`src/rtl/tomasulo_pkg.sv`:
```
// Shared Tomasulo core definitions: ROB geometry, entry layout and
// functional-unit counts used by the ROB and reservation-station logic.
package tomasulo_pkg;

    localparam int ROB_DEPTH = 8;
    localparam int TAG_W     = $clog2(ROB_DEPTH);
    localparam int CNT_W     = TAG_W + 1;
    localparam int REG_W     = 4;
    localparam int DATA_W    = 16;

    localparam int NUM_ADD_RS = 3;
    localparam int NUM_MUL_RS = 2;
    localparam int NUM_BCH_RS = 1;

    typedef struct packed {
        logic              busy;
        logic              done;
        logic              is_bch;
        logic              mispred;
        logic [REG_W-1:0]  dest;
        logic [DATA_W-1:0] value;
    } rob_entry_t;

endpackage

```
`src/rtl/tomasulo_rob_ptr.sv`:
```
// ROB head/tail pointers with natural wrap and the occupancy counter.
module tomasulo_rob_ptr
    import tomasulo_pkg::*;
(
    input  logic             clk1,
    input  logic             rst,
    input  logic             inc_head,
    input  logic             inc_tail,
    input  logic             clear,
    output logic [TAG_W-1:0] head_p,
    output logic [TAG_W-1:0] tail_p,
    output logic [CNT_W-1:0] count,
    output logic             full,
    output logic             empty
);

    logic [TAG_W-1:0] head_q, head_d;
    logic [TAG_W-1:0] tail_q, tail_d;
    logic [CNT_W-1:0] count_q, count_d;

    always_comb begin
        head_d  = head_q;
        tail_d  = tail_q;
        count_d = count_q;
        if (clear) begin
            head_d  = '0;
            tail_d  = '0;
            count_d = '0;
        end else begin
            if (inc_head) head_d = head_q + TAG_W'(1);
            if (inc_tail) tail_d = tail_q + TAG_W'(1);
            case ({inc_tail, inc_head})
                2'b10:   count_d = count_q + CNT_W'(1);
                2'b01:   count_d = count_q - CNT_W'(1);
                default: count_d = count_q;
            endcase
        end
    end

    always_ff @(posedge clk1 or posedge rst) begin
        if (rst) begin
            head_q  <= '0;
            tail_q  <= '0;
            count_q <= '0;
        end else begin
            head_q  <= head_d;
            tail_q  <= tail_d;
            count_q <= count_d;
        end
    end

    assign head_p = head_q;
    assign tail_p = tail_q;
    assign count  = count_q;
    assign full   = (count_q == CNT_W'(ROB_DEPTH));
    assign empty  = (count_q == '0);

endmodule

```
`src/rtl/tomasulo_rob_ctrl.sv`:
```
// Reorder-buffer controller: tag allocation, CDB capture, in-order commit
// and whole-buffer flush when a mispredicted branch retires.
module tomasulo_rob_ctrl
    import tomasulo_pkg::*;
(
    input  logic              clk1,
    input  logic              rst,
    input  logic              alloc_valid,
    output logic              alloc_ready,
    input  logic [REG_W-1:0]  alloc_dest,
    input  logic              alloc_is_bch,
    output logic [TAG_W-1:0]  alloc_tag,
    input  logic              cdb_valid,
    input  logic [TAG_W-1:0]  cdb_tag,
    input  logic [DATA_W-1:0] cdb_data,
    input  logic              cdb_mispred,
    output logic              commit_valid,
    output logic              commit_we,
    output logic [REG_W-1:0]  commit_dest,
    output logic [DATA_W-1:0] commit_data,
    output logic              flush,
    output logic [CNT_W-1:0]  count,
    output logic              full,
    output logic              empty
);

    rob_entry_t rob_q [ROB_DEPTH];
    rob_entry_t rob_d [ROB_DEPTH];
    rob_entry_t head_e;
    rob_entry_t cdb_e;

    logic [TAG_W-1:0] head_p;
    logic [TAG_W-1:0] tail_p;
    logic alloc_fire, cdb_fire, commit_fire, flush_fire;

    logic              commit_valid_q, commit_valid_d;
    logic              commit_we_q, commit_we_d;
    logic [REG_W-1:0]  commit_dest_q, commit_dest_d;
    logic [DATA_W-1:0] commit_data_q, commit_data_d;
    logic              flush_q, flush_d;

    tomasulo_rob_ptr u_ptr (
        .clk1     (clk1),
        .rst      (rst),
        .inc_head (commit_fire),
        .inc_tail (alloc_fire),
        .clear    (flush_fire),
        .head_p   (head_p),
        .tail_p   (tail_p),
        .count    (count),
        .full     (full),
        .empty    (empty)
    );

    assign head_e      = rob_q[head_p];
    assign cdb_e       = rob_q[cdb_tag];
    assign alloc_ready = !full && !flush_q;
    assign alloc_tag   = tail_p;
    assign alloc_fire  = alloc_valid && alloc_ready;
    assign cdb_fire    = cdb_valid && !flush_q && cdb_e.busy && !cdb_e.done;
    assign commit_fire = head_e.busy && head_e.done && !flush_q;
    assign flush_fire  = commit_fire && head_e.mispred;

    // Flush is applied last so it also discards a same-cycle allocation.
    always_comb begin
        rob_d = rob_q;
        if (commit_fire) rob_d[head_p].busy = 1'b0;
        if (alloc_fire) begin
            rob_d[tail_p].busy    = 1'b1;
            rob_d[tail_p].done    = 1'b0;
            rob_d[tail_p].mispred = 1'b0;
            rob_d[tail_p].is_bch  = alloc_is_bch;
            rob_d[tail_p].dest    = alloc_dest;
        end
        if (cdb_fire) begin
            rob_d[cdb_tag].done    = 1'b1;
            rob_d[cdb_tag].value   = cdb_data;
            rob_d[cdb_tag].mispred = cdb_mispred && cdb_e.is_bch;
        end
        if (flush_fire) begin
            for (int i = 0; i < ROB_DEPTH; i++) begin
                rob_d[i].busy    = 1'b0;
                rob_d[i].done    = 1'b0;
                rob_d[i].mispred = 1'b0;
            end
        end
    end

    always_comb begin
        commit_valid_d = commit_fire;
        commit_we_d    = commit_fire && !head_e.is_bch;
        commit_dest_d  = commit_fire ? head_e.dest : commit_dest_q;
        commit_data_d  = commit_fire ? head_e.value : commit_data_q;
        flush_d        = flush_fire;
    end

    always_ff @(posedge clk1 or posedge rst) begin
        if (rst) begin
            for (int i = 0; i < ROB_DEPTH; i++) rob_q[i] <= '0;
            commit_valid_q <= 1'b0;
            commit_we_q    <= 1'b0;
            commit_dest_q  <= '0;
            commit_data_q  <= '0;
            flush_q        <= 1'b0;
        end else begin
            rob_q          <= rob_d;
            commit_valid_q <= commit_valid_d;
            commit_we_q    <= commit_we_d;
            commit_dest_q  <= commit_dest_d;
            commit_data_q  <= commit_data_d;
            flush_q        <= flush_d;
        end
    end

    assign commit_valid = commit_valid_q;
    assign commit_we    = commit_we_q;
    assign commit_dest  = commit_dest_q;
    assign commit_data  = commit_data_q;
    assign flush        = flush_q;

endmodule

```
`config.mk`:
```
export PLATFORM = asap7
export DESIGN_NAME = tomasulo_rob_ctrl
export DESIGN_NICKNAME = d
export VERILOG_FILES = /design/src/rtl/tomasulo_pkg.sv /design/src/rtl/tomasulo_rob_ptr.sv /design/src/rtl/tomasulo_rob_ctrl.sv
export SDC_FILE = /design/constraint.sdc
export NUM_CORES = 1
export LEC_CHECK = 0
export BUFFER_PORTS_ARGS = -buffer_cell BUFx3_ASAP7_75t_R
export CELL_PAD_IN_SITES_DETAIL_PLACEMENT = 1
export CELL_PAD_IN_SITES_GLOBAL_PLACEMENT = 2
export CORE_UTILIZATION = 28
export CORNER = TC
export DETAILED_ROUTE_END_ITERATION = 8
export PLACE_DENSITY = 0.57
export SLEW_MARGIN = 15
export SYNTH_ARGS = -nofsm -noshare
export SYNTH_HDL_FRONTEND = slang
export SYNTH_HIERARCHICAL = 1
export SYNTH_MINIMUM_KEEP_SIZE = 0
export SYNTH_SLANG_ARGS = --single-unit
export TNS_END_PERCENT = 5
```
`constraint.sdc`:
```
# times in ps, capacitances in fF
create_clock -name clk1 -period 950 [get_ports clk1]
set_clock_uncertainty 10 [all_clocks]
set_input_delay 47.5 -clock clk1 [delete_from_list [all_inputs] [get_ports clk1]]
set_output_delay 47.5 -clock clk1 [all_outputs]
set_load 5 [all_outputs]
```
==> key figures, run 1 <==
Die
  • Die height: 26.79 microns
  • Core Footprint: 607.7 sq um
  • FP Rows: 91
  • Chip Width: 26.79 microns
  • # IOs: 62
  • Total die area: 717.5 sq um
  • Initial cell density of the core: 0.2831

Timing
  • Worst slew margin: 0.2560
  • Slew @ Worst Pin: 238.1 ps
  • Final slew viol count: 0
  • FMAX: 1.370 GHz
  • Final hold violation count: 0
  • Minimum clock period: 729.9 ps
  • RSZ-0062 raised after global routing: false
  • Post-route clock period utilization: 0.7683
  • Finish-stage setup viols: 0
  • Sum Neg Setup Slack: 0 ps

Worst setup path
  • CP Max Fanout: 23
  • Critical Path Start Type: register
  • Worst EP required: 999 ps
  • Crit path from: u_ptr/head_p[0]
  • Crit path kind: register to register
  • Worst R2R End: u_ptr/count[2]
  • Setup slack on the worst flop-to-flop path: 220 ps
  • Setup crit end: u_ptr/count[2]
  • Critical path arrival: 779 ps
  • Worst Reg2Reg Path Length in Cells: 14
  • Worst reg2reg startpoint: u_ptr/head_p[0]
  • Crit. End Element: register

Clock network
  • TritonCTS clock tree: done
  • CTS root buf: BUFx8
  • Clk pin slew, worst setup/hold paths: 19 ps
  • Longest Clk Path Bufs: 3
  • CTS H-Tree Depth: 1
  • Clk Latency, worst-skew pair: 87 ps
  • # clock sinks: 225
  • Post-CTS setup buffers: 0
  • Num CTS Buffers: 16

Placement
  • GPL Wtd Cong: 0.5445
  • PortBufs: 61
  • HPWL Detailed: 3286 microns

Layout
  • Share of layout cells above drive strength 1: 0.2136
  • Layout area overhead: 15.04%
  • Nets: 1495
  • Finished Core Util: 0.3257
  • Antenna cells: 0
  • Filler Cells Inserted: 3332

Route
  • Remaining antenna violation count after routing: 0
  • DR DRC count: 0
  • WL final: 5626 microns
  • Drt pass-1 iters: 4
  • Vias: 12890
  • Drt initial violations: 276
  • Routed len/inst: 3.395 microns
  • Vias per cell: 7.780

Global routing
  • Largest net degree at the start of global routing: 140
  • Overall global routing resource usage: 0.09360
  • Grt total ovfl: 0
  • Vias in the first global route: 11530
  • First-pass GRT wire length: 7914 microns

Power
  • Cell Pwr Density: 7867 nW/um^2
  • P_leak: 130.3 nW
  • Peak VDD IR: 1597 uV

Synth
  • Synth Area per Inst: 0.1440 sq um
  • Asr flop ratio synth: 1.000
  • Seq/Total Area, Yosys: 0.4958
  • Post-synthesis cell area: 172.0 sq um
  • Synth area leaders: DFFASRHQNx1, OA21x2, OAI22x1
  • Register bit total from synthesis: 225
  • Leading area contributor after synthesis: DFFASRHQNx1
  • Yosys cell types: 39
  • YS warnings: 33
  • Synth top area share: 0.4958
  • Cell count after synthesis: 1195
  • Post-synth top flop: DFFASRHQNx1

Worst hold path
  • HP Class: primary input to register
  • Hold path cells: 3

Run
  • Number of max-cap violations: 0

Outcome
  • Status: completed
[sequential cells by signal (all words and copies together), names as in the netlist, 3 cells and up]
name and flops:
commit_data 16, u_ptr/head_p 3, u_ptr/count 4, rob_q 192, u_ptr/tail_p 3, commit_dest 4
[worst min path at each step]
stage	startpoint	end	slack [ps]
global route	cdb_tag[0]	rob_q[44]	3
CTS	cdb_data[10]	rob_q[106]	2
floorplan	rst	u_ptr/count[0]	37
finish	cdb_tag[0]	rob_q[44]	5
global placement	rob_q[95]	rob_q[95]	56
detailed placement	rob_q[47]	rob_q[47]	56
[per-stage QoR]
stage,worst slack [ps],power [W],cells,hold slack (ps),instance area [sq um]
floorplan,302.0,0.001177,1418,37.09,181.8
global placement,236.4,0.001314,1597,56.32,188.1
detailed placement,231.6,0.001316,1597,56.25,188.1
CTS,220.9,0.001564,1654,2.059,196.6
global route,178.7,0.001614,1657,3.292,197.9
finish,220.1,0.001557,1657,4.904,197.9
[logic make-up after synthesis]
kind of cell,synth area share
AND/OR/NAND/NOR,0.1682
AO/OA/AOI/OAI,0.2424
XOR/XNOR,0.005847
adder cells (fa/ha/maj),0.001186
buffers and inverters,0.08610
other,0.0005085
flip-flops,0.4958
[power breakdown]
group / total, W / switching (W) / leakage [nW] / internal (W)
clock network: 0.000245 / 0.000112 / 9.72 / 0.000133
registers: 0.000596 / 0.000112 / 39.6 / 0.000485
logic: 0.000716 / 0.000394 / 81.0 / 0.000322
[final cells by class]
class | count | area [sq um] | share of cell area
sequential | 225 | 85.29 | 0.4309
multi-input combinational | 693 | 71.85 | 0.3630
timing repair buffer | 115 | 10.80 | 0.05459
tie | 225 | 9.842 | 0.04972
inverter | 189 | 8.427 | 0.04258
clock buffer | 22 | 5.876 | 0.02969
tap | 182 | 5.307 | 0.02681
clock inverter | 6 | 0.5249 | 0.002652
[metal layers]
metal / wire length (microns) / global-route usage / vias up
M3: 2737 / 0.1897 / 560
M7: 0 / 0 / -
M1: - / - / 4377
M6: 0 / 0 / 0
M5: 64 / 0.01067 / 0
M4: 331 / 0.01357 / 61
M2: 2492 / 0.2415 / 7894
[cells in the final DEF (no fill, tap or decap), types with 3 or more instances in the layout]
cell type	synthesis	routed
BUFx10	0	4
NAND2x1	73	73
DFFASRHQNx1	225	225
OR4x1	27	27
NAND3x1	3	3
OA21x2	110	110
OR3x1	67	67
INVx4	1	5
AND3x1	100	100
INVx1	183	182
TIEHIx1	2	225
OA211x2	6	6
AND4x1	6	6
BUFx24	0	3
AND5x1	4	4
XNOR2x1	3	3
OR5x1	3	3
AND2x2	19	19
OA22x2	17	17
OAI22x1	72	72
AOI221x1	7	7
OAI21x1	8	8
AO21x1	118	118
AOI21x1	19	19
INVx2	5	5
BUFx16f	0	14
BUFx2	79	30
BUFx3	6	82
BUFx8	0	4
XNOR2x2	3	3
NOR2x1	12	12
[Yosys cell counts, types with 8 or more instances]
library cell / instances
OAI21x1: 8
OAI22x1: 72
NOR2x1: 12
OR4x1: 27
OA21x2: 110
AND3x1: 100
AOI21x1: 19
AND2x2: 19
BUFx2: 79
OA22x2: 17
DFFASRHQNx1: 225
NAND2x1: 73
INVx1: 183
AO21x1: 118
OR3x1: 67
[what timing repair did]
action	CTS	global route
hold endpoints to repair	215	0
hold buffers	29	0
resized for setup	0	0
[critical path: stages, from the launching register on]
cell and delay [ps]:
DFFASRHQNx1 66, INVx1 77, INVx1 86, OR3x1 31, AND3x1 26, OAI21x1 60, NAND2x1 123, INVx1 24
BUFx3 42, AND2x2 35, FAx1 25, INVx1 13, AND3x1 22, OR3x1 32, AOI21x1 12
(Power assumes the default switching activity.)
==> run 2: changes to the inputs <==
--- a/config.mk
+++ b/config.mk
@@ -5,13 +5,14 @@
 export SDC_FILE = /design/constraint.sdc
 export NUM_CORES = 1
 export LEC_CHECK = 0
+export ABC_AREA = 1
 export BUFFER_PORTS_ARGS = -buffer_cell BUFx3_ASAP7_75t_R
 export CELL_PAD_IN_SITES_DETAIL_PLACEMENT = 1
 export CELL_PAD_IN_SITES_GLOBAL_PLACEMENT = 2
 export CORE_UTILIZATION = 28
 export CORNER = TC
 export DETAILED_ROUTE_END_ITERATION = 8
-export PLACE_DENSITY = 0.57
+export PLACE_DENSITY = 0.58
 export SLEW_MARGIN = 15
 export SYNTH_ARGS = -nofsm -noshare
 export SYNTH_HDL_FRONTEND = slang
==> constraint.sdc (replaced) <==
# times in ps, capacitances in fF
create_clock -name clk1 -period 740 [get_ports clk1]
set_clock_uncertainty 10 [all_clocks]
set_input_delay 37 -clock clk1 [delete_from_list [all_inputs] [get_ports clk1]]
set_output_delay 37 -clock clk1 [all_outputs]
set_load 5 [all_outputs]
==> run 2 against run 1 <==
Against the previous run:
- non-clock buffer count down 4
- register-to-register slack worse by 14 ps
- clock power up 24%
- die area up 9.4%
- first-iteration DRC count down 12%
- combinational power up 41%
- global-route usage down 1.0 points
- final cell count up 14%
- synthesized area up 10%
- fmax up 37%
- via count up 3.0%
- critical path type unchanged
- largest cell class is now multi-input gates
==> key figures, run 2 <==
Clock network
  • # clock sinks: 225 (unchanged)
  • Num CTS Buffers: 16 (unchanged)
  • Post-CTS setup buffers: 0 (unchanged)
  • CTS root buf: BUFx8 (unchanged)
  • Clk Latency, worst-skew pair: 88 ps (was 87 ps)
  • Clk pin slew, worst setup/hold paths: 15 ps (was 19 ps)
  • TritonCTS clock tree: done (unchanged)
  • CTS H-Tree Depth: 1 (unchanged)
  • Longest Clk Path Bufs: 3 (unchanged)

Timing
  • Final slew viol count: 0 (unchanged)
  • Slew @ Worst Pin: 258.5 ps (was 238.1 ps)
  • RSZ-0062 raised after global routing: false (unchanged)
  • WHS: 4.165 ps (was 4.904 ps)
  • Final WS setup: 206.6 ps (was 220.1 ps)
  • Post-route clock period utilization: 0.7208 (was 0.7683)
  • Final hold violation count: 0 (unchanged)
  • Finish-stage setup viols: 0 (unchanged)
  • FMAX: 1.875 GHz (was 1.370 GHz)
  • Sum Neg Setup Slack: 0 ps (unchanged)
  • Worst slew margin: 0.1923 (was 0.2560)
  • Minimum clock period: 533.4 ps (was 729.9 ps)

Synth
  • Most common cell in the netlist: OAI21x1 (was DFFASRHQNx1)
  • Asr flop ratio synth: 1.000 (unchanged)
  • Cell count after synthesis: 1357 (was 1195)
  • Post-synth top flop: DFFASRHQNx1 (unchanged)
  • YS warnings: 33 (unchanged)
  • Post-synth top cells: OAI21x1, INVx1, DFFASRHQNx1, NAND2x1, NOR2x1 (was DFFASRHQNx1, INVx1, AO21x1, OA21x2, AND3x1)
  • Synth top area share: 0.4498 (was 0.4958)
  • Synth area leaders: DFFASRHQNx1, OAI21x1, INVx1 (was DFFASRHQNx1, OA21x2, OAI22x1)
  • Post-synthesis cell area: 189.6 sq um (was 172.0 sq um)
  • Register bit total from synthesis: 225 (unchanged)
  • Synth Area per Inst: 0.1398 sq um (was 0.1440 sq um)
  • Seq/Total Area, Yosys: 0.4498 (was 0.4958)
  • Yosys cell types: 37 (was 39)
  • Leading area contributor after synthesis: DFFASRHQNx1 (unchanged)

Layout
  • Finished Core Util: 0.3207 (was 0.3257)
  • Register area: 85.29 sq um (unchanged)
  • Filler Cells Inserted: 3776 (was 3332)
  • Commonest cells after routing, fill and taps aside: OAI21x1, INVx1, DFFASRHQNx1, TIEHIx1, NAND2x1 (was DFFASRHQNx1, TIEHIx1, INVx1)
  • Layout area overhead: 13.85% (was 15.04%)
  • Commonest non-fill, non-tap cell in the layout: OAI21x1
  • Share of layout cells above drive strength 1: 0.1355 (was 0.2136)
  • Max reg flops: 192 (unchanged)
  • Nets: 1667 (was 1495)
  • Most flops, register: rob_q (unchanged)
  • Antenna cells: 0 (unchanged)
  • Area of the multi-input gates: 85.70 sq um (was 71.85 sq um)

Die
  • Core Footprint: 673.2 sq um (was 607.7 sq um)
  • FP Rows: 96 (was 91)
  • Die height: 28.02 microns (was 26.79 microns)
  • # IOs: 62 (unchanged)
  • Total die area: 785.3 sq um (was 717.5 sq um)
  • Chip Width: 28.02 microns (was 26.79 microns)
  • Initial cell density of the core: 0.2817 (was 0.2831)

Worst setup path
  • Worst Reg2Reg Path Length in Cells: 14 (unchanged)
  • Crit path kind: register to register (unchanged)
  • Critical Path Start Type: register (unchanged)
  • Worst path top cell family by delay: buffers and inverters (was simple AND/OR/NAND/NOR gates)
  • Critical path arrival: 589 ps (was 779 ps)
  • Slowest cell on the critical path: DFFASRHQNx1 (was NAND2x1)
  • Critical path's most frequent cell: INVx1 (unchanged)
  • CP cell instances: INVx1 -> INVx1 -> BUFx3 -> NAND2x1 -> AOI211x1 -> NOR2x1 -> AOI21x1 -> NAND2x2 -> BUFx6f -> NOR2x2 -> BUFx3 -> AOI21x1 -> INVx1 -> OAI22x1 (was INVx1 -> INVx1 -> OR3x1 -> AND3x1 -> OAI21x1 -> NAND2x1 -> INVx1 -> BUFx3 -> AND2x2 -> FAx1 -> INVx1 -> AND3x1 -> OR3x1 -> AOI21x1)
  • Crit. End Element: register (unchanged)
  • Setup slack on the worst flop-to-flop path: 207 ps (was 220 ps)
  • Worst reg2reg startpoint: u_ptr/head_p[2] (was u_ptr/head_p[0])
  • Worst EP required: 796 ps (was 999 ps)
  • Worst R2R End: u_ptr/count[2] (unchanged)
  • CP peak stage delay: 68 ps (was 123 ps)
  • Buffering stage count on the worst path with inverters included: 6 (was 5)
  • CP Max Fanout: 49 (was 23)

Route
  • Detail Route M4 WL: 273 microns (was 331 microns)
  • DR DRC count: 0 (unchanged)
  • Wl on M2: 2521 microns (was 2492 microns)
  • Drt pass-1 iters: 3 (was 4)
  • Vias per cell: 7.038 (was 7.780)
  • WL final: 5437 microns (was 5626 microns)
  • Remaining antenna violation count after routing: 0 (unchanged)
  • Vias: 13280 (was 12890)
  • Routed len/inst: 2.881 microns (was 3.395 microns)
  • Drt initial violations: 244 (was 276)
  • M3 WL: 2573 microns (was 2737 microns)

Placement
  • Placement Setup Slack: 193.8 ps (was 231.6 ps)
  • PortBufs: 61 (unchanged)
  • HPWL Detailed: 3457 microns (was 3286 microns)
  • GPL Wtd Cong: 0.5572 (was 0.5445)

Power
  • Combinational share of power: 0.509 (was 0.460)
  • P_leak: 136.9 nW (was 130.3 nW)
  • Cell Pwr Density: 9179 nW/um^2 (was 7867 nW/um^2)
  • Fraction of power consumed by sequential logic: 0.337 (was 0.383)
  • Peak VDD IR: 2773 uV (was 1597 uV)
  • Internal power: 0.001113 W (was 0.0009394 W)
  • Net load switching power: 0.0008683 W (was 0.0006175 W)
  • Share of total power in the clock network: 0.154 (was 0.157)
  • Switching Share: 0.4381 (was 0.3966)

Worst hold path
  • HP Class: primary input to register (unchanged)
  • Worst min-delay path startpoint: alloc_is_bch (was cdb_tag[0])
  • Hold path endpoint: rob_q[45] (was rob_q[44])
  • Hold path cells: 5 (was 3)

Global routing
  • Grt total ovfl: 0 (unchanged)
  • First-pass GRT wire length: 7998 microns (was 7914 microns)
  • Overall global routing resource usage: 0.08315 (was 0.09360)
  • Vias in the first global route: 12330 (was 11530)
  • Largest net degree at the start of global routing: 102 (was 140)

Run
  • Number of max-cap violations: 0 (unchanged)

Outcome
  • Status: completed (unchanged)
==> run 2: changes by cell type after synthesis, sizes merged, moves of 52 or more <==
cell,change
OR3,-52
INV,+68
OA21,-64
AO21,-59
NOR2,+90
AND3,-68
OAI22,-66
OAI21,+288
==> run 2: metal layers <==
metal  vias up  track usage  share of wire
M3         408       0.1630           0.47
M2        8097       0.2182           0.46
M5           0     0.009435          0.013
M1        4718            -              -
M6           0            0              0
M7           -            0              0
M4          57      0.01542          0.050
==> run 2: cell families after synthesis <==
kind of cell | share of synthesized area
AO/OA/AOI/OAI | 0.3094
buffers and inverters | 0.09787
AND/OR/NAND/NOR | 0.1389
flip-flops | 0.4498
XOR/XNOR | 0.002537
other | 0.0004613
adder cells (fa/ha/maj) | 0.001076
==> run 2: layout make-up <==
| type | instances | share of cell area |
|---|---|---|
| clock buffers | 22 | 0.02586 |
| clock inverters | 5 | 0.003309 |
| inverters | 257 | 0.05342 |
| multi-input cells | 801 | 0.3969 |
| flip-flops and latches | 225 | 0.3951 |
| well taps | 241 | 0.03255 |
| tie cells | 225 | 0.04558 |
| repair buffers | 111 | 0.04727 |
==> run 2: repair_timing <==
item                                   CTS  global route
resized for setup                        0             0
hold buffers                            30             0
endpoints found under the hold margin  217             0
==> run 2: how the worst max path moves through the flow <==
stage                     from  slack, ps        endpoint  cells past startpoint
4_1_cts        u_ptr/head_p[2]        195  u_ptr/count[2]                     14
6_report       u_ptr/head_p[2]        207  u_ptr/count[2]                     14
3_5_place_dp   u_ptr/head_p[2]        194  u_ptr/count[1]                     14
5_1_grt        u_ptr/head_p[2]        175  u_ptr/count[2]                     14
3_3_place_gp   u_ptr/head_p[2]        201  u_ptr/count[1]                     14
2_1_floorplan              rst        103  commit_data[0]                      1
==> run 2: worst min-delay path: cells and delay by family <==
kind / cells / cell delay, ps
simple gates: 1 / 12
buf+inv: 3 / 46
compound gates: 1 / 18
==> run 2: through the flow <==
stage / instance area (sq um) / std cells / total power [W]
detailed placement: 206.1 / 1823 / 0.001691
global placement: 206.1 / 1823 / 0.001682
global route: 215.9 / 1887 / 0.002072
finish: 215.9 / 1887 / 0.001982
CTS: 214.6 / 1880 / 0.002000
floorplan: 199.4 / 1580 / 0.001535
==> run 2: power by group through the flow <==
stage | clock network (W) | logic (W) | registers [W]
after CTS | 0.000312 | 0.00102 | 0.000670
after floorplan | 0 | 0.000868 | 0.000667
after detailed placement | 0 | 0.00101 | 0.000677
after global routing | 0.000322 | 0.00107 | 0.000678
after global placement | 0 | 0.00100 | 0.000678
final | 0.000305 | 0.00101 | 0.000669
==> run 3: changes to the inputs <==
--- a/config.mk
+++ b/config.mk
@@ -12,7 +12,7 @@
 export CORE_UTILIZATION = 28
 export CORNER = TC
 export DETAILED_ROUTE_END_ITERATION = 8
-export PLACE_DENSITY = 0.58
+export PLACE_DENSITY = 0.6
 export SLEW_MARGIN = 15
 export SYNTH_ARGS = -nofsm -noshare
 export SYNTH_HDL_FRONTEND = slang
==> constraint.sdc (replaced) <==
# times in ps, capacitances in fF
create_clock -name clk1 -period 430 [get_ports clk1]
set_clock_uncertainty 10 [all_clocks]
set_input_delay 21.5 -clock clk1 [delete_from_list [all_inputs] [get_ports clk1]]
set_output_delay 21.5 -clock clk1 [all_outputs]
set_load 5 [all_outputs]
==> run 3 against run 2 <==
Against the previous run:
- cell area increased by 3.0%
- sequential share of layout area shrank 1.2 points
- hold slack worse by 2.0 ps
- global-route usage hardly changed
- final cell count is 3.8% higher
- non-clock buffer count up 70
==> key figures, run 3 (synthesis results as in run 2) <==
Outcome
  • Status: completed (unchanged)

Timing
  • Final slew viol count: 0 (unchanged)
  • Worst slew margin: 0.3492 (was 0.1923)
  • Final WS setup: 20.77 ps (was 206.6 ps)
  • Slew @ Worst Pin: 208.2 ps (was 258.5 ps)
  • RSZ-0062 raised after global routing: false (unchanged)
  • Finish-stage setup viols: 0 (unchanged)
  • FMAX: 2.444 GHz (was 1.875 GHz)
  • Post-route clock period utilization: 0.9517 (was 0.7208)
  • WHS: 2.171 ps (was 4.165 ps)
  • Final hold violation count: 0 (unchanged)
  • Minimum clock period: 409.2 ps (was 533.4 ps)

Route
  • Vias: 13640 (was 13280)
  • WL final: 5441 microns (was 5437 microns)
  • Vias per cell: 6.966 (was 7.038)
  • Detail Route M4 WL: 254 microns (was 273 microns)
  • Wl on M2: 2551 microns (was 2521 microns)
  • Drt initial violations: 164 (was 244)
  • M3 WL: 2568 microns (was 2573 microns)
  • Remaining antenna violation count after routing: 0 (unchanged)
  • Drt pass-1 iters: 4 (was 3)
  • Routed len/inst: 2.779 microns (was 2.881 microns)
  • DR DRC count: 0 (unchanged)

Clock network
  • Clk pin slew, worst setup/hold paths: 16 ps (was 15 ps)
  • # clock sinks: 225 (unchanged)
  • TritonCTS clock tree: done (unchanged)
  • Clk Latency, worst-skew pair: 87 ps (was 88 ps)
  • Longest Clk Path Bufs: 3 (unchanged)
  • CTS root buf: BUFx8 (unchanged)
  • Num CTS Buffers: 16 (unchanged)
  • CTS H-Tree Depth: 1 (unchanged)

Die
  • # IOs: 62 (unchanged)
  • Chip Width: 28.02 microns (unchanged)
  • Die height: 28.02 microns (unchanged)
  • Core Footprint: 673.2 sq um (unchanged)
  • Total die area: 785.3 sq um (unchanged)
  • FP Rows: 96 (unchanged)
  • Initial cell density of the core: 0.2817 (unchanged)

Worst setup path
  • Worst R2R End: u_ptr/count[2] (unchanged)
  • Slowest cell on the critical path: DFFASRHQNx1 (unchanged)
  • Critical path arrival: 465 ps (was 589 ps)
  • Worst reg2reg startpoint: u_ptr/head_p[1] (was u_ptr/head_p[2])
  • Buffering stage count on the worst path with inverters included: 5 (was 6)
  • Crit. End Element: register (unchanged)
  • Worst Reg2Reg Path Length in Cells: 14 (unchanged)
  • CP cell instances: INVx2 -> INVx1 -> BUFx6f -> OA21x2 -> OAI21x1 -> NAND2x1 -> NAND2x2 -> INVx1 -> INVx4 -> NOR2x1 -> FAx1 -> XOR2x2 -> XOR2x2 -> OAI22x1 (was INVx1 -> INVx1 -> BUFx3 -> NAND2x1 -> AOI211x1 -> NOR2x1 -> AOI21x1 -> NAND2x2 -> BUFx6f -> NOR2x2 -> BUFx3 -> AOI21x1 -> INVx1 -> OAI22x1)
  • Critical Path Start Type: register (unchanged)
  • CP peak stage delay: 67 ps (was 68 ps)
  • CP Max Fanout: 16 (was 49)
  • Crit path kind: register to register (unchanged)
  • Worst path top cell family by delay: buffers and inverters (unchanged)
  • Setup slack on the worst flop-to-flop path: 21 ps (was 207 ps)
  • Worst EP required: 485 ps (was 796 ps)

Global routing
  • M4 usage in global routing: 0.01123 (was 0.01542)
  • Grt total ovfl: 0 (unchanged)
  • Vias in the first global route: 12330 (about the same)
  • M3 Usage GRT: 0.1613 (was 0.1630)
  • Largest net degree at the start of global routing: 79 (was 102)
  • First-pass GRT wire length: 7962 microns (was 7998 microns)
  • Routing usage on M2: 0.2214 (was 0.2182)
  • Most used routing layer: M2 (unchanged)
  • Overall global routing resource usage: 0.08266 (was 0.08315)

Layout
  • Area of the multi-input gates: 85.70 sq um (unchanged)
  • Most flops, register: rob_q (unchanged)
  • Filler Cells Inserted: 3809 (was 3776)
  • Share of layout cells above drive strength 1: 0.1724 (was 0.1355)
  • Nets: 1737 (was 1667)
  • Antenna cells: 0 (unchanged)
  • Layout area overhead: 17.28% (was 13.85%)
  • Register area: 85.29 sq um (unchanged)
  • Fin area: 222.4 sq um (was 215.9 sq um)
  • Commonest non-fill, non-tap cell in the layout: OAI21x1 (unchanged)
  • Finished Core Util: 0.3304 (was 0.3207)
  • Max reg flops: 192 (unchanged)
  • Commonest cells after routing, fill and taps aside: OAI21x1, INVx1, DFFASRHQNx1, TIEHIx1, BUFx3 (was OAI21x1, INVx1, DFFASRHQNx1, TIEHIx1, NAND2x1)

Power
  • Cell Pwr Density: 15680 nW/um^2 (was 9179 nW/um^2)
  • Peak VDD IR: 5515 uV (was 2773 uV)
  • P_leak: 147.3 nW (was 136.9 nW)

Worst hold path
  • Worst min-delay path startpoint: cdb_data[4] (was alloc_is_bch)
  • Hold path cells: 4 (was 5)
  • Hold path endpoint: rob_q[76] (was rob_q[45])
  • HP Class: primary input to register (unchanged)

Run
  • Number of max-cap violations: 0 (unchanged)

Placement
  • GPL Wtd Cong: 0.5828 (was 0.5572)
  • Placed Area: 211.4 sq um (was 206.1 sq um)
  • PortBufs: 61 (unchanged)
  • Placement Setup Slack: 1.600 ps (was 193.8 ps)
  • HPWL Detailed: 3700 microns (was 3457 microns)
## run 3: cell types whose count changed in the layout (fill, tap and decap cells not counted)
| cell | previous run | this run |
|---|---|---|
| BUFx3 | 70 | 108 |
| BUFx2 | 33 | 62 |
| BUFx10 | 0 | 4 |
| INVx4 | 5 | 2 |
| BUFx8 | 5 | 3 |
| INVx1 | 246 | 244 |
| INVx2 | 6 | 8 |
| INVx5 | 1 | 3 |
| BUFx24 | 1 | 2 |
| BUFx6f | 10 | 11 |
| CKINVDCx11 | 1 | 0 |
| CKINVDCx5p33 | 0 | 1 |
| INVx6 | 0 | 1 |
## run 3: final cells by class
type                            count  area share
Multi-Input combinational cell    801      0.3853
Sequential cell                   225      0.3835
Timing Repair Buffer              181     0.07388
Inverter                          257     0.05211
Tie cell                          225     0.04425
Tap cell                          241     0.03160
Clock buffer                       23     0.02629
Clock inverter                      5    0.003081
## run 3: routing by layer
metal	share of wire	vias up
M1	-	4860
M2	0.47	8250
M3	0.47	469
M4	0.047	60
M5	0.012	0
M6	0	0
M7	0	-
## run 3: repair_timing
action,CTS,global route
endpoints found under the setup margin,0,1
setup buffers,0,2
hold buffers,58,1
endpoints found under the hold margin,259,1
resized for setup,0,2
## run 3: per-stage QoR
stage	power [W]	cells	setup TNS, ps
final	0.003488	1958	0
after floorplan	0.002638	1580	-12.46
after global routing	0.003638	1958	0
after CTS	0.003513	1955	0
after global placement	0.002946	1869	0
after detailed placement	0.002960	1869	0
## run 3: worst max-delay path by stage
stage                    startpoint              to  depth (start not counted)
floorplan           u_ptr/head_p[0]  u_ptr/count[2]                         15
global placement    u_ptr/head_p[2]  u_ptr/count[2]                         14
detailed placement  u_ptr/head_p[2]  u_ptr/count[2]                         14
CTS                 u_ptr/head_p[2]  u_ptr/count[2]                         14
global route        u_ptr/head_p[2]  u_ptr/count[2]                         14
finish              u_ptr/head_p[1]  u_ptr/count[2]                         14
## run 3: worst reg2reg max path, stage by stage (launching register included)
cell and delay, ps:
DFFASRHQNx1 67, INVx2 23, INVx1 22, BUFx6f 30, OA21x2 29, OAI21x1 10
NAND2x1 19, NAND2x2 16, INVx1 23, INVx4 14, NOR2x1 21, FAx1 25
XOR2x2 39, XOR2x2 27, OAI22x1 14
## run 3: report_power, final
| part | internal, W | leakage (nW) | switching [W] |
|---|---|---|---|
| Combinational | 0.000689 | 100 | 0.00111 |
| Sequential | 0.00100 | 37.3 | 0.000154 |
| Clock | 0.000289 | 9.58 | 0.000246 |
